File: config.mk
export PLATFORM = asap7
export DESIGN_NAME = apb_gpio_param
export DESIGN_NICKNAME = d
export VERILOG_FILES = /design/src/rtl/gpio_pkg.sv /design/src/rtl/gpio_in_cond.sv /design/src/rtl/apb_gpio_param.sv
export SDC_FILE = /design/constraint.sdc
export NUM_CORES = 1
export LEC_CHECK = 0
export ABC_CLOCK_PERIOD_IN_PS = 588
export BUFFER_PORTS_ARGS = -buffer_cell BUFx4_ASAP7_75t_R
export CAP_MARGIN = 10
export CELL_PAD_IN_SITES_DETAIL_PLACEMENT = 2
export CELL_PAD_IN_SITES_GLOBAL_PLACEMENT = 2
export CORE_UTILIZATION = 45
export CORNER = BC
export DETAILED_ROUTE_END_ITERATION = 16
export PLACE_DENSITY = 0.95
export SLEW_MARGIN = 40
export SYNTH_ARGS = -nofsm -noshare
export SYNTH_HDL_FRONTEND = slang
export SYNTH_SLANG_ARGS = --single-unit
File: constraint.sdc
# times in ps, capacitances in fF
create_clock -name PCLK -period 588 [get_ports PCLK]
set_input_delay 88.2 -clock PCLK [delete_from_list [all_inputs] [get_ports PCLK]]
set_output_delay 88.2 -clock PCLK [all_outputs]
set_load 0.5 [all_outputs]
File: src/rtl/gpio_pkg.sv
// gpio_pkg: shared register map, ID constant, reset values and APB byte-lane helper for apb_gpio_param
// Contents:
//   gpio_reg_e  - register index decoded from PADDR[3:0]
//   ID_MAGIC/ID_REV, id_word() - identification register contents
//   REG_RST/DEB_RST - reset values (DEB resets to 1, everything else to 0)
//   lane_merge() - merges write data into an old value under PSTRB byte enables
package gpio_pkg;

    typedef enum logic [3:0] {
        IDX_ID     = 4'd0,
        IDX_DIR    = 4'd1,
        IDX_IN     = 4'd2,
        IDX_OUT    = 4'd3,
        IDX_SET    = 4'd4,
        IDX_CLR    = 4'd5,
        IDX_MODE   = 4'd6,
        IDX_IE     = 4'd7,
        IDX_POL    = 4'd8,
        IDX_TYPE   = 4'd9,
        IDX_STATUS = 4'd10,
        IDX_DEB    = 4'd11
    } gpio_reg_e;

    localparam logic [15:0] ID_MAGIC = 16'h6770;
    localparam logic [7:0]  ID_REV   = 8'h02;
    localparam logic [31:0] REG_RST  = 32'h0;
    localparam logic [31:0] DEB_RST  = 32'h1;

    function automatic logic [31:0] id_word(input int npins);
        logic [31:0] n;
        n = npins;
        return {ID_MAGIC, n[7:0], ID_REV};
    endfunction

    function automatic logic [31:0] lane_merge(input logic [31:0] old, input logic [31:0] wd, input logic [3:0] strb);
        logic [31:0] m;
        for (int b = 0; b < 4; b++) m[8*b +: 8] = {8{strb[b]}};
        return (old & ~m) | (wd & m);
    endfunction

endpackage

File: src/rtl/gpio_in_cond.sv
// gpio_in_cond: input conditioning per pin - synchroniser, optional debounce, edge/level event detect
// Ports:
//   clk, rst_n    - clock, asynchronous active-low reset
//   pin           - raw pad level
//   pol, typ      - event polarity (1 = rising/high) and type (1 = edge, 0 = level)
//   w1c           - write-one-to-clear mask for sticky edge status
//   deb           - debounce period (used only when GPIO_DEBOUNCE_EN is defined)
//   level         - conditioned pin level (the IN register)
//   status        - event status (the STATUS register)
// Build option: GPIO_DEBOUNCE_EN adds the prescaler and three-sample debounce filter.
module gpio_in_cond #(
    parameter int NPINS       = 32,
    parameter int SYNC_STAGES = 2,
    parameter int DEB_W       = 16
) (
    input  logic             clk,
    input  logic             rst_n,
    input  logic [NPINS-1:0] pin,
    input  logic [NPINS-1:0] pol,
    input  logic [NPINS-1:0] typ,
    input  logic [NPINS-1:0] w1c,
    input  logic [DEB_W-1:0] deb,
    output logic [NPINS-1:0] level,
    output logic [NPINS-1:0] status
);

    logic [SYNC_STAGES-1:0][NPINS-1:0] sync;
    logic [NPINS-1:0] prev, hit, match;

    // A matching edge seen this cycle beats a simultaneous W1C.
    assign hit   = (pol & level & ~prev) | (~pol & ~level & prev);
    assign match = ~(level ^ pol);

    always_ff @(posedge clk or negedge rst_n) begin
        if (!rst_n) begin
            sync   <= '0;
            prev   <= '0;
            status <= '0;
        end else begin
            sync   <= {sync[SYNC_STAGES-2:0], pin};
            prev   <= level;
            status <= (typ & (hit | (status & ~w1c))) | (~typ & match);
        end
    end

`ifdef GPIO_DEBOUNCE_EN
    logic [DEB_W-1:0] cnt, lim;
    logic             tick;
    logic [NPINS-1:0] s0, s1, s2, deb_q, agree;

    // A period of 0 behaves as 1; tick fires once every lim+1 cycles.
    assign lim   = (deb == '0) ? DEB_W'(1) : deb;
    assign tick  = cnt == lim;
    assign agree = ~(s0 ^ s1) & ~(s1 ^ s2);
    assign level = deb_q;

    always_ff @(posedge clk or negedge rst_n) begin
        if (!rst_n) begin
            cnt   <= '0;
            s0    <= '0;
            s1    <= '0;
            s2    <= '0;
            deb_q <= '0;
        end else begin
            cnt   <= tick ? '0 : cnt + DEB_W'(1);
            s0    <= tick ? sync[SYNC_STAGES-1] : s0;
            s1    <= tick ? s0 : s1;
            s2    <= tick ? s1 : s2;
            deb_q <= (agree & s0) | (~agree & deb_q);
        end
    end
`else
    logic unused_deb;
    assign unused_deb = ^deb;
    assign level      = sync[SYNC_STAGES-1];
`endif

endmodule

File: src/rtl/apb_gpio_param.sv
// apb_gpio_param: APB-controlled GPIO block with push-pull/open-drain pins and per-pin interrupts
// Ports:
//   PCLK, PRESETn                       - clock, asynchronous active-low reset
//   PSELx..PWDATA, PRDATA/PREADY/PSLVERR - zero-wait-state APB slave, index = PADDR[3:0]
//   gpio_i / gpio_o / gpio_oe           - raw pin level, drive value, drive enable
//   irq                                 - registered level interrupt, |(STATUS & IE)
// Build option: GPIO_DEBOUNCE_EN enables the DEB register and input debounce.
module apb_gpio_param
    import gpio_pkg::*;
#(
    parameter int NPINS       = 32,
    parameter int SYNC_STAGES = 2,
    parameter int DEB_W       = 16
) (
    input  logic             PCLK,
    input  logic             PRESETn,
    input  logic             PSELx,
    input  logic             PENABLE,
    input  logic             PWRITE,
    input  logic [3:0]       PSTRB,
    input  logic [31:0]      PADDR,
    input  logic [31:0]      PWDATA,
    output logic [31:0]      PRDATA,
    output logic             PREADY,
    output logic             PSLVERR,
    input  logic [NPINS-1:0] gpio_i,
    output logic [NPINS-1:0] gpio_o,
    output logic [NPINS-1:0] gpio_oe,
    output logic             irq
);

    logic [3:0]       idx;
    logic             access, bad, wr;
    logic [31:0]      rdata, deb_rd;
    logic [NPINS-1:0] dir, out, mode, ie, pol, typ, level, status, wmask, w1c;
    logic [DEB_W-1:0] deb;
    logic             unused_addr;

    assign unused_addr = ^PADDR[31:4];
    assign idx         = PADDR[3:0];
    assign access      = PSELx & PENABLE;
    // Indices 12..15 and writes to read-only registers are errors and change nothing.
    assign bad         = (idx[3:2] == 2'b11) | (PWRITE & (idx == IDX_ID | idx == IDX_IN));
    assign wr          = access & PWRITE & ~bad;
    assign PREADY      = access;
    assign PSLVERR     = access & bad;
    assign PRDATA      = (access & ~PWRITE) ? rdata : '0;
    assign wmask       = NPINS'(lane_merge(32'h0, PWDATA, PSTRB));
    assign w1c         = (wr && idx == IDX_STATUS) ? wmask : '0;
    assign gpio_o      = out & ~mode;
    assign gpio_oe     = dir & ~(mode & out);

    function automatic logic [NPINS-1:0] upd(input logic [NPINS-1:0] old);
        return NPINS'(lane_merge(32'(old), PWDATA, PSTRB));
    endfunction

    always_ff @(posedge PCLK or negedge PRESETn) begin
        if (!PRESETn) begin
            dir  <= NPINS'(REG_RST);
            out  <= NPINS'(REG_RST);
            mode <= NPINS'(REG_RST);
            ie   <= NPINS'(REG_RST);
            pol  <= NPINS'(REG_RST);
            typ  <= NPINS'(REG_RST);
            irq  <= 1'b0;
        end else begin
            irq <= |(status & ie);
            if (wr) begin
                case (idx)
                    IDX_DIR:  dir  <= upd(dir);
                    IDX_OUT:  out  <= upd(out);
                    IDX_SET:  out  <= out | wmask;
                    IDX_CLR:  out  <= out & ~wmask;
                    IDX_MODE: mode <= upd(mode);
                    IDX_IE:   ie   <= upd(ie);
                    IDX_POL:  pol  <= upd(pol);
                    IDX_TYPE: typ  <= upd(typ);
                    default:  ;
                endcase
            end
        end
    end

`ifdef GPIO_DEBOUNCE_EN
    always_ff @(posedge PCLK or negedge PRESETn) begin
        if (!PRESETn) deb <= DEB_W'(DEB_RST);
        else if (wr && idx == IDX_DEB) deb <= DEB_W'(lane_merge(32'(deb), PWDATA, PSTRB));
    end
    assign deb_rd = 32'(deb);
`else
    assign deb    = '0;
    assign deb_rd = '0;
`endif

    always_comb begin
        rdata = '0;
        case (idx)
            IDX_ID:     rdata = id_word(NPINS);
            IDX_DIR:    rdata = 32'(dir);
            IDX_IN:     rdata = 32'(level);
            IDX_OUT:    rdata = 32'(out);
            IDX_MODE:   rdata = 32'(mode);
            IDX_IE:     rdata = 32'(ie);
            IDX_POL:    rdata = 32'(pol);
            IDX_TYPE:   rdata = 32'(typ);
            IDX_STATUS: rdata = 32'(status);
            IDX_DEB:    rdata = deb_rd;
            default:    rdata = '0;
        endcase
    end

    gpio_in_cond #(
        .NPINS(NPINS),
        .SYNC_STAGES(SYNC_STAGES),
        .DEB_W(DEB_W)
    ) u_cond (
        .clk(PCLK),
        .rst_n(PRESETn),
        .pin(gpio_i),
        .pol(pol),
        .typ(typ),
        .w1c(w1c),
        .deb(deb),
        .level(level),
        .status(status)
    );

endmodule
File: asap7_excerpts/config.mk
# Some lines of asap7/config.mk
# A value set with ?= is a default, which the design's own settings replace.
export DONT_USE_CELLS          = *x1p*_ASAP7* *xp*_ASAP7*
export DONT_USE_CELLS          += SDF* ICG*
export MIN_ROUTING_LAYER       ?= M2
export MIN_CLK_ROUTING_LAYER   ?= M4
export MAX_ROUTING_LAYER       ?= M7
File: asap7_excerpts/tech.lef
# Some lines of asap7/lef/asap7_tech_1x_201209.lef
LAYER M2
  TYPE ROUTING ;
  DIRECTION HORIZONTAL ;
  WIDTH 0.018 ;
  PITCH 0.045 0.036 ;
END M2
LAYER M3
  TYPE ROUTING ;
  DIRECTION VERTICAL ;
  PITCH 0.036 ;
  WIDTH 0.018 ;
END M3
LAYER M4
  TYPE ROUTING ;
  DIRECTION HORIZONTAL ;
  PITCH 0.048 ;
  WIDTH 0.024 ;
END M4
LAYER M5
  TYPE ROUTING ;
  DIRECTION VERTICAL ;
  PITCH 0.048 ;
  WIDTH 0.024 ;
END M5
LAYER M6
  TYPE ROUTING ;
  DIRECTION HORIZONTAL ;
  PITCH 0.064 ;
  WIDTH 0.032 ;
END M6
LAYER M7
  TYPE ROUTING ;
  DIRECTION VERTICAL ;
  PITCH 0.064 ;
  WIDTH 0.032 ;
  TYPE ROUTING ;
  DIRECTION VERTICAL ;
END M7
# Some lines of asap7/lef/asap7sc7p5t_28_R_1x_220121a.lef
SITE asap7sc7p5t
  CLASS CORE ;
  SIZE 0.054 BY 0.270 ;
END asap7sc7p5t
File: asap7_excerpts/setRC.tcl
# Some lines of asap7/setRC.tcl
# kohm/um and fF/um, for estimates until the routed wires are extracted.
set_layer_rc -layer M2 -resistance 4.62311E-02 -capacitance 1.84542E-01
set_layer_rc -layer M3 -resistance 3.63251E-02 -capacitance 1.53955E-01
set_layer_rc -layer M4 -resistance 2.03083E-02 -capacitance 1.89434E-01
set_layer_rc -layer M5 -resistance 1.93005E-02 -capacitance 1.71593E-01
set_layer_rc -layer M6 -resistance 1.18619E-02 -capacitance 1.76146E-01
set_layer_rc -layer M7 -resistance 1.25311E-02 -capacitance 1.47030E-01
set_wire_rc -signal -resistance 3.23151E-02 -capacitance 1.73323E-01
set_wire_rc -clock -resistance 5.13971E-02 -capacitance 1.44549E-01
File: asap7_excerpts/cells.lib
/* An excerpt, not the whole library; the values are those that the flow read. It holds, for a
   selection of cell families, the type with the most instances after synthesis of the first run. It
   also covers part of the worst setup path after synthesis of the first run. Delay tables are given
   for some arcs of that path. All files have the units and conditions of the first. Everything else
   is left out. */
/* asap7/lib/NLDM/asap7sc7p5t_AO_RVT_FF_nldm_211120.lib.gz */
library (asap7sc7p5t_AO_RVT_FF_nldm_211120) {
  delay_model : table_lookup;
  capacitive_load_unit (1,ff);
  leakage_power_unit : "1pW";
  time_unit : "1ps";
  voltage_unit : "1V";
  nom_temperature : 0;
  nom_voltage : 0.77;
  operating_conditions (PVT_0P77V_0C) {
    process : 1;
    temperature : 0;
    voltage : 0.77;
  }
  cell (AOI21x1_ASAP7_75t_R) {
    area : 0.11664;
    leakage_power () {
      value : 80.7926;
    }
    pin (Y) {
      direction : output;
      function : "(!A1 * !B) + (!A2 * !B)";
    }
    pin (A1) {
      direction : input;
      capacitance : 1.23979;
    }
    pin (A2) {
      direction : input;
      capacitance : 1.08977;
    }
    pin (B) {
      direction : input;
      capacitance : 1.24162;
    }
  }
}
/* asap7/lib/NLDM/asap7sc7p5t_INVBUF_RVT_FF_nldm_220122.lib.gz */
library (asap7sc7p5t_INVBUF_RVT_FF_nldm_211120) {
  lu_table_template (delay_template_7x7_x1) {
    variable_1 : input_net_transition;
    variable_2 : total_output_net_capacitance;
  }
  cell (BUFx2_ASAP7_75t_R) {
    area : 0.0729;
    leakage_power () {
      value : 86.9786;
    }
    pin (Y) {
      direction : output;
      function : "A";
    }
    pin (A) {
      direction : input;
      capacitance : 0.577042;
    }
  }
  cell (BUFx4f_ASAP7_75t_R) {
    area : 0.11664;
    pin (Y) {
      direction : output;
      function : "A";
      timing () {
        related_pin : "A";
        timing_sense : positive_unate;
        timing_type : combinational;
        cell_fall (delay_template_7x7_x1) {
          index_1 ("5, 10, 20, 40, 80, 160, 320");
          index_2 ("2.88, 5.76, 11.52, 23.04, 46.08, 92.16, 184.32");
          values ( \
            "12.8191, 15.0062, 18.7808, 25.7411, 39.3084, 66.2967, 120.204", \
            "14.5053, 16.6978, 20.4654, 27.4395, 41.0018, 67.9863, 121.897", \
            "17.5658, 19.7144, 23.497, 30.4303, 44.0261, 70.997, 124.906", \
            "22.1217, 24.4244, 28.3201, 35.3996, 48.9658, 75.9369, 129.852", \
            "28.497, 30.9928, 35.071, 42.2038, 55.8164, 82.6524, 136.587", \
            "37.385, 40.1285, 44.4614, 51.7337, 65.3104, 92.2917, 146.166", \
            "50.1911, 53.2921, 58.1079, 65.806, 79.5884, 106.472, 160.174" \
          );
        }
      }
    }
    pin (A) {
      direction : input;
      capacitance : 1.08995;
    }
  }
  cell (INVx1_ASAP7_75t_R) {
    area : 0.04374;
    leakage_power () {
      value : 32.6162;
    }
    pin (Y) {
      direction : output;
      function : "!A";
    }
    pin (A) {
      direction : input;
      capacitance : 0.683716;
    }
  }
}
/* asap7/lib/NLDM/asap7sc7p5t_OA_RVT_FF_nldm_211120.lib.gz */
library (asap7sc7p5t_OA_RVT_FF_nldm_211120) {
  lu_table_template (delay_template_7x7_x1) {
    variable_1 : input_net_transition;
    variable_2 : total_output_net_capacitance;
  }
  cell (OA31x2_ASAP7_75t_R) {
    area : 0.2187;
    pin (Y) {
      direction : output;
      function : "(A1 * B1) + (A2 * B1) + (A3 * B1)";
      timing () {
        related_pin : "A1";
        timing_sense : positive_unate;
        timing_type : combinational;
        cell_rise (delay_template_7x7_x1) {
          index_1 ("5, 10, 20, 40, 80, 160, 320");
          index_2 ("1.44, 2.88, 5.76, 11.52, 23.04, 46.08, 92.16");
          values ( \
            "21.0511, 23.8419, 28.512, 36.7296, 52.238, 82.7789, 143.637", \
            "22.3755, 25.1763, 29.8385, 38.0545, 53.5683, 84.1128, 144.973", \
            "25.3348, 28.122, 32.7643, 41.0009, 56.5075, 87.0541, 147.914", \
            "30.8592, 33.5804, 38.0418, 46.3204, 61.8335, 92.373, 153.235", \
            "38.2093, 41.0814, 45.8251, 54.1132, 69.7657, 100.368, 161.205", \
            "48.9583, 52.0288, 56.8919, 65.2259, 80.7966, 111.488, 172.451", \
            "64.2234, 67.7271, 72.8456, 81.3841, 97.205, 127.558, 188.547" \
          );
        }
      }
    }
    pin (A1) {
      direction : input;
      capacitance : 0.976859;
    }
    pin (A2) {
      direction : input;
      capacitance : 0.981166;
    }
    pin (A3) {
      direction : input;
      capacitance : 1.15869;
    }
    pin (B1) {
      direction : input;
      capacitance : 0.556164;
    }
  }
}
/* asap7/lib/NLDM/asap7sc7p5t_SIMPLE_RVT_FF_nldm_211120.lib.gz */
library (asap7sc7p5t_SIMPLE_RVT_FF_nldm_250407) {
  cell (AND3x1_ASAP7_75t_R) {
    area : 0.08748;
    cell_leakage_power : 64.4823;
    leakage_power () {
      value : 64.4823;
    }
    pin (Y) {
      direction : output;
      function : "(A * B * C)";
    }
    pin (A) {
      direction : input;
      capacitance : 0.653322;
    }
    pin (B) {
      direction : input;
      capacitance : 0.612447;
    }
    pin (C) {
      direction : input;
      capacitance : 0.645417;
    }
  }
}
/* asap7/lib/NLDM/asap7sc7p5t_SEQ_RVT_FF_nldm_220123.lib */
library (asap7sc7p5t_SEQ_RVT_FF_nldm_220123) {
  cell (DFFASRHQNx1_ASAP7_75t_R) {
    area : 0.37908;
    leakage_power () {
      value : 190.671;
    }
    pin (QN) {
      direction : output;
      function : "IQN";
    }
    pin (CLK) {
      direction : input;
      capacitance : 0.503152;
    }
    pin (D) {
      direction : input;
      capacitance : 0.623429;
    }
    pin (RESETN) {
      direction : input;
      capacitance : 0.802909;
    }
    pin (SETN) {
      direction : input;
      capacitance : 1.16446;
    }
    ff (IQN,IQNN) {
      clear : "!SETN";
      clocked_on : "CLK";
      next_state : "!D";
      preset : "!RESETN";
    }
  }
}
# The excerpt's cells in the synthesized netlist of the first run
[synth_cell_usage] lib_cell="DFFASRHQNx1" n=321 area_um2=121.685
[synth_cell_usage] lib_cell="INVx1" n=252 area_um2=11.022
[synth_cell_usage] lib_cell="AOI21x1" n=139 area_um2=16.213
[synth_cell_usage] lib_cell="BUFx2" n=79 area_um2=5.759
[synth_cell_usage] lib_cell="AND3x1" n=66 area_um2=5.774
[synth_cell_usage] lib_cell="OA31x2" n=32 area_um2=6.998
[synth_cell_usage] lib_cell="BUFx4f" n=2 area_um2=0.233
[synth_cell_usage] lib_cell="other types (28)" n=789 area_um2=86.649
[synth_cell_usage] lib_cell="all cells" n=1680 area_um2=254.334

# Worst setup path after synthesis of the first run, arc by arc
# No wires, ideal clock.
[synth_path_start] kind="in2out" port_arrival_ps=88.2
[synth_arcs] lib_cell="BUFx3" pins="A->Y" edge_in_out="rise->rise" input_transition_ps=0.0 output_load_fF=5.50 cell_delay_ps=14.4
[synth_arcs] lib_cell="INVx2" pins="A->Y" edge_in_out="rise->fall" input_transition_ps=14.1 output_load_fF=4.87 cell_delay_ps=11.2
[synth_arcs] lib_cell="BUFx4f" pins="A->Y" edge_in_out="fall->fall" input_transition_ps=14.8 output_load_fF=8.55 cell_delay_ps=20.0
[synth_arcs] lib_cell="OR4x1" pins="A->Y" edge_in_out="fall->fall" input_transition_ps=14.0 output_load_fF=4.64 cell_delay_ps=36.3
[synth_arcs] lib_cell="BUFx6f" pins="A->Y" edge_in_out="fall->fall" input_transition_ps=29.1 output_load_fF=11.04 cell_delay_ps=22.7
[synth_arcs] lib_cell="OAI22x1" pins="B1->Y" edge_in_out="fall->rise" input_transition_ps=13.4 output_load_fF=0.96 cell_delay_ps=11.6
[synth_arcs] lib_cell="OA31x2" pins="A1->Y" edge_in_out="rise->rise" input_transition_ps=20.6 output_load_fF=0.50 cell_delay_ps=23.7
[synth_path_end] arrival_time_ps=228.0 required_time_ps=499.8 path_slack_ps=271.8

==> results of run 1 <==
## report_power, final
group	switching (mW)	internal, mW
Clock	0.304	0.339
Sequential	0.100	0.773
Combinational	0.216	0.185
## through the flow
stage / setup WS (ps) / instance area (um2) / std cells
after floorplan: 272 / 268 / 2000
after global placement: 101 / 282 / 2250
after detailed placement: 93.4 / 282 / 2250
after CTS: 92.3 / 290 / 2283
after global routing: 78.6 / 291 / 2290
final: 80.5 / 291 / 2290
## synthesized netlist by cell type, types with 5 or more instances
cell type	count	area (um2)
NOR2x1	34	2.97
OA211x2	30	3.50
AOI21x1	139	16.2
OR4x1	41	4.18
AND3x1	66	5.77
AO21x1	119	10.4
BUFx2	79	5.76
OA21x2	44	4.49
BUFx3	14	1.22
AND4x1	53	5.41
AO221x1	65	9.48
DFFASRHQNx1	321	122
AO222x2	5	0.875
AND5x1	44	5.13
AO32x1	44	5.13
OR3x1	33	2.89
OA31x2	32	7.00
AO22x1	14	1.84
NAND2x1	45	3.94
AO21x2	46	4.69
OAI22x1	51	7.44
AND2x2	51	4.46
INVx1	252	11.0
BUFx5	10	1.17
BUFx6f	22	3.21
## registers in the layout, summed over array words and instances, names as in the netlist
register       cells
typ               32
u_cond.status     32
u_cond.sync       32
ie                32
dir               32
out               32
pol               32
mode              32
irq                1
u_cond.prev       32
u_cond.level      32
## final timing paths
path,start,endpoint,slack [ps],cells after the start
worst max-delay path,PADDR[1],PRDATA[8],80,8
worst min-delay path,gpio_i[20],u_cond.sync[20]$_DFF_PN0_,18,1
worst max register to register,ie[25]$_DFFE_PN0P_,irq$_DFF_PN0_,442,4
worst min register to register,u_cond.sync[1]$_DFF_PN0_,u_cond.level[1]$_DFF_PN0_,26,1
max in group asynchronous,PRESETn,typ[3]$_DFFE_PN0P_,442,3
min in group asynchronous,PRESETn,u_cond.sync[2]$_DFF_PN0_,29,2
## per-layer routing
layer | vias to the layer above | GRT usage | share of wire | wire length [um]
M7 | - | 0 | 0 | 0
M2 | 11700 | 0.315 | 0.32 | 2580
M6 | 0 | 0 | 0.00012 | 1
M5 | 2 | 0.0285 | 0.028 | 227
M3 | 1865 | 0.306 | 0.52 | 4170
M4 | 198 | 0.0419 | 0.14 | 1100
M1 | 6586 | - | - | -
## cell families after synthesis
family                    share of synthesized area
and+or+nand+nor                               0.142
AOI/OAI and AO/OA                             0.285
DFF                                           0.478
buffers and inverters                        0.0917
other                                      0.000172
xor gates and xnor gates                    0.00252
## worst reg2reg max path: cells and delay by family (launching register included)
family | cells | stage delay, ps
and+or+nand+nor | 2 | 52
buffers and inverters | 1 | 12
DFF | 1 | 48
AOI/OAI and AO/OA | 1 | 22
## area by class of cell
class | count | area [um2] | share of cell area
repair buffers | 212 | 22.3 | 0.0766
clock inverters | 6 | 0.510 | 0.00175
well taps | 174 | 5.07 | 0.0174
clock buffers | 27 | 7.03 | 0.0241
multi-input cells | 974 | 109 | 0.375
inverters | 255 | 11.2 | 0.0385
flip-flops and latches | 321 | 122 | 0.418
tie cells | 321 | 14.0 | 0.0482
==> impl_results.md, run 1 <==
* Starting Density at 0.457
* Clock Path Buffers at 3
* Max FO, Critical Path at 62
* Grt ovf at 0
* LEAKAGE at between 100 and 150 nW
* Mapped Area at 254 um2
* Worst skew pair latency at just over 70 ps
* Crit Path Class: in2out
* Root Buffer: BUFx8
* Seq cells post-synth at 321
* Ports at between 200 and 250
* Chip Width at roughly 26 um
* Clock transition at path regs at 21 ps
* CP arrival at roughly 420 ps
* RSZ-0062 raised after global routing: false
* Power per cell area at approximately 6600 nW/um2
* Req. time, crit path at 500 ps
* H-tree depth at 1
* TritonCTS clock tree: built
* Fin Setup TNS at 0 ps
* Die height at ~26 um
* First-pass GRT wire length at about 12000 um
* Core Area at ~560 um2
* Synth Instances at roughly 1700
* Unique cell type count in the Yosys netlist at 35
* Achievable frequency at 1970 MHz
* Delay-heaviest family, CP: buffers and inverters
* Total track usage at 0.142
* Die Area at 664 um2
* Ys async rst share at 1.00
* Number of nets in the layout at approximately 2200
* Detail Placement HPWL at 5370 um
* Top FF cell, synth: DFFASRHQNx1
* TritonCTS buffer count at 19
* Critical path's slowest cell: INVx2
* Routed Antenna Nets at 0
* DRT iter0 DRCs at ~560
* Post-CTS sizing at 0
* Fin crit share at 0.863
* Actual slew at the worst max-slew pin at approximately 190 ps
* Routed WL at between 8000 and 9000 um
* Fin util at 0.523
* Sequential-to-total area share from yosys stat at 0.478
* Vias per cell at slightly below 9
* Clk sink count at approximately 320
* Filler cells at ~3500
* Drt pass-1 iters at 5
* Antenna diode count at 0
* Syn-to-layout area delta at 14.5%
* Per-cell routed wire length at ~3.5 um
* Pwr Total at ~1.9 mW
* Final Max Slew Viols at 0
* Nature of the critical path endpoint: output pin
* Endpoints failing hold at 0
* Max-slew headroom at 0.405
* Worst IR Drop VDD at 2.86 mV
* Commonest cells after routing, fill and taps aside: 321 x DFFASRHQNx1, 321 x TIEHIx1, 252 x INVx1, 174 x BUFx4, 139 x AOI21x1
* Status: complete, no violations
* Routability cong. at ~0.60
* Vias at approximately 20000
* Skew final at 9.26 ps
* IO Port Bufs at 175
* Slowest Stage Delay on Critical Path at between 50 and 60 ps
* Number of global-route vias before repair at between 15000 and 20000
* FP Rows at between 80 and 90
* Setup crit start kind: input pin
* Hold buffer count at CTS at 0
* Mean Syn Cell Area at 0.151 um2
* Crit path buf inv count at 5
* Final hold slack at about 18 ps
* Max-cap violation count at 0
* DRC at 0
* Min Tclk post-route at between 500 and 600 ps
* Largest net degree at the start of global routing at between 100 and 150
* Cells along the critical path: BUFx4, INVx2, BUFx3, OR4x1, BUFx3, OAI22x1, OA31x2, BUFx4
* # Post-CTS Setup Buffers at 0
* Final setup violation count at 0
* Syn. warnings at 1
* Hold Crit Class: in2reg
* Share of layout cells above drive strength 1 at 0.222
No activity file was read; power rests on OpenSTA's default activity.
==> inputs of run 2 (changes only) <==
--- a/config.mk
+++ b/config.mk
@@ -13,7 +13,7 @@
 export CORE_UTILIZATION = 45
 export CORNER = BC
 export DETAILED_ROUTE_END_ITERATION = 16
-export PLACE_DENSITY = 0.95
+export PLACE_DENSITY = 0.91
 export SLEW_MARGIN = 40
 export SYNTH_ARGS = -nofsm -noshare
 export SYNTH_HDL_FRONTEND = slang
==> impl_results.md, run 2 (synthesized netlist as in run 1, its figures left out) <==
* Placed cell area at about 280 um2
* Die Area at between 600 and 700 um2
* Clock Path Buffers at 3
* Syn-to-layout area delta at 14.3%
* First-pass GRT wire length at between 10000 and 15000 um
* Worst skew pair latency at ~71 ps
* Clk sink count at 321
* Flop pwr share at 0.461
* Fin crit share at 0.836
* R2r setup slk at about 440 ps
* Post-route design area at slightly below 300 um2
* Ports at around 200
* Fin Setup TNS at 0 ps
* FP Rows at 87
* Root Buffer: BUFx8
* Nature of the critical path endpoint: output pin
* Req. time, crit path at 500 ps
* # Post-CTS Setup Buffers at 0
* Final Max Slew Viols at 0
* Psw at just over 0.6 mW
* Max FO, Critical Path at 62
* DRT iter0 DRCs at between 500 and 600
* M3 wire length at 4040 um
* Critical path origin: PADDR[1]
* Crit Path Class: in2out
* Routed WL at slightly below 8000 um
* Number of global-route vias before repair at about 19000
* Worst IR Drop VDD at 2.87 mV
* Grt ovf at 0
* Fin util at 0.522
* Reg2reg path depth at 4
* H-tree depth at 1
* Crit path to: PRDATA[18]
* Filler cells at approximately 3600
* Achievable frequency at roughly 2000 MHz
* Post-CTS sizing at 0
* Drt pass-1 iters at 4
* Max-slew headroom at 0.408
* Vias at between 20000 and 25000
* Status: complete, no violations
* Routed Antenna Nets at 0
* TritonCTS clock tree: built
* Endpoints failing hold at 0
* DRC at 0
* WL M2 at between 2000 and 3000 um
* Setup crit start kind: input pin
* TritonCTS buffer count at 19
* Die height at 25.8 um
* Final setup violation count at 0
* RR Endpoint: irq$_DFF_PN0_
* Power per cell area at about 6500 nW/um2
* Sw Share at 0.324
* CP arrival at around 400 ps
* Internal power at approximately 1.3 mW
* Detail Placement HPWL at between 5000 and 6000 um
* IO Port Bufs at between 150 and 200
* Per-cell routed wire length at 3.45 um
* Hold Crit Class: in2reg
* Number of nets in the layout at ~2200
* Actual slew at the worst max-slew pin at 189 ps
* Reg-to-reg startpoint: ie[25]$_DFFE_PN0P_
* Antenna diode count at 0
* Skew final at 6.20 ps
* Clock share of power at 0.329
* Commonest cells after routing, fill and taps aside: 321 x DFFASRHQNx1, 321 x TIEHIx1, 252 x INVx1, 174 x BUFx4, 139 x AOI21x1
* Core Area at between 500 and 600 um2
* Hold buffer count at CTS at 0
* Starting Density at 0.457
* Max-cap violation count at 0
* Largest net degree at the start of global routing at 97
* LEAKAGE at ~150 nW
* Chip Width at 25.8 um
* RSZ-0062 raised after global routing: false
* Combinational power share at 0.210
* Min Tclk post-route at approximately 500 ps
* Routability cong. at 0.589
* M4 Wirelength at about 1100 um
* Vias per cell at about 8.8
* Clock transition at path regs at about 15 ps
* Total track usage at 0.139
* Share of layout cells above drive strength 1 at 0.221
run 2: cell type report:
type                            count  area [um2]  share of cell area
Clock buffer                       26        6.65              0.0229
Timing Repair Buffer              215        22.3              0.0767
Clock inverter                      3       0.408             0.00140
Tap cell                          174        5.07              0.0175
Sequential cell                   321         122               0.419
Multi-Input combinational cell    974         109               0.376
Inverter                          255        11.2              0.0385
Tie cell                          321        14.0              0.0483
run 2: layer usage:
| metal | global-route usage | share of wire |
|---|---|---|
| M2 | 0.318 | 0.32 |
| M3 | 0.298 | 0.51 |
| M7 | 0 | 0 |
| M6 | 0 | 0 |
| M5 | 0.0237 | 0.025 |
| M4 | 0.0364 | 0.14 |
run 2: how the worst min path moves through the flow:
stage,from,to,cells past startpoint
after floorplan,u_cond.sync[0]$_DFF_PN0_,u_cond.level[0]$_DFF_PN0_,1
after global placement,u_cond.sync[7]$_DFF_PN0_,u_cond.level[7]$_DFF_PN0_,1
after detailed placement,u_cond.sync[15]$_DFF_PN0_,u_cond.level[15]$_DFF_PN0_,1
after CTS,gpio_i[0],u_cond.sync[0]$_DFF_PN0_,1
after global routing,gpio_i[3],u_cond.sync[3]$_DFF_PN0_,1
final,gpio_i[17],u_cond.sync[17]$_DFF_PN0_,1
run 2: worst max-delay path, stage by stage:
cell,delay [ps]
BUFx4,45
INVx2,62
OR4x1,101
OAI22x1,27
OA31x2,31
BUFx4,19
run 2: per-stage QoR:
step	std cells	hold slack, ps	power, mW	setup slack (ps)
2_1_floorplan	2000	30.8	1.14	272
3_3_place_gp	2254	31.0	1.27	112
3_5_place_dp	2254	31.3	1.28	108
4_1_cts	2283	16.6	1.89	108
5_1_grt	2289	15.9	1.94	97.5
6_report	2289	19.7	1.89	96.3
run 2: power by group through the flow:
stage	clock network, mW	logic (mW)	registers, mW
floorplan	0	0.278	0.867
CTS	0.624	0.392	0.872
global route	0.645	0.414	0.877
global placement	0	0.382	0.884
finish	0.622	0.397	0.872
detailed placement	0	0.390	0.887
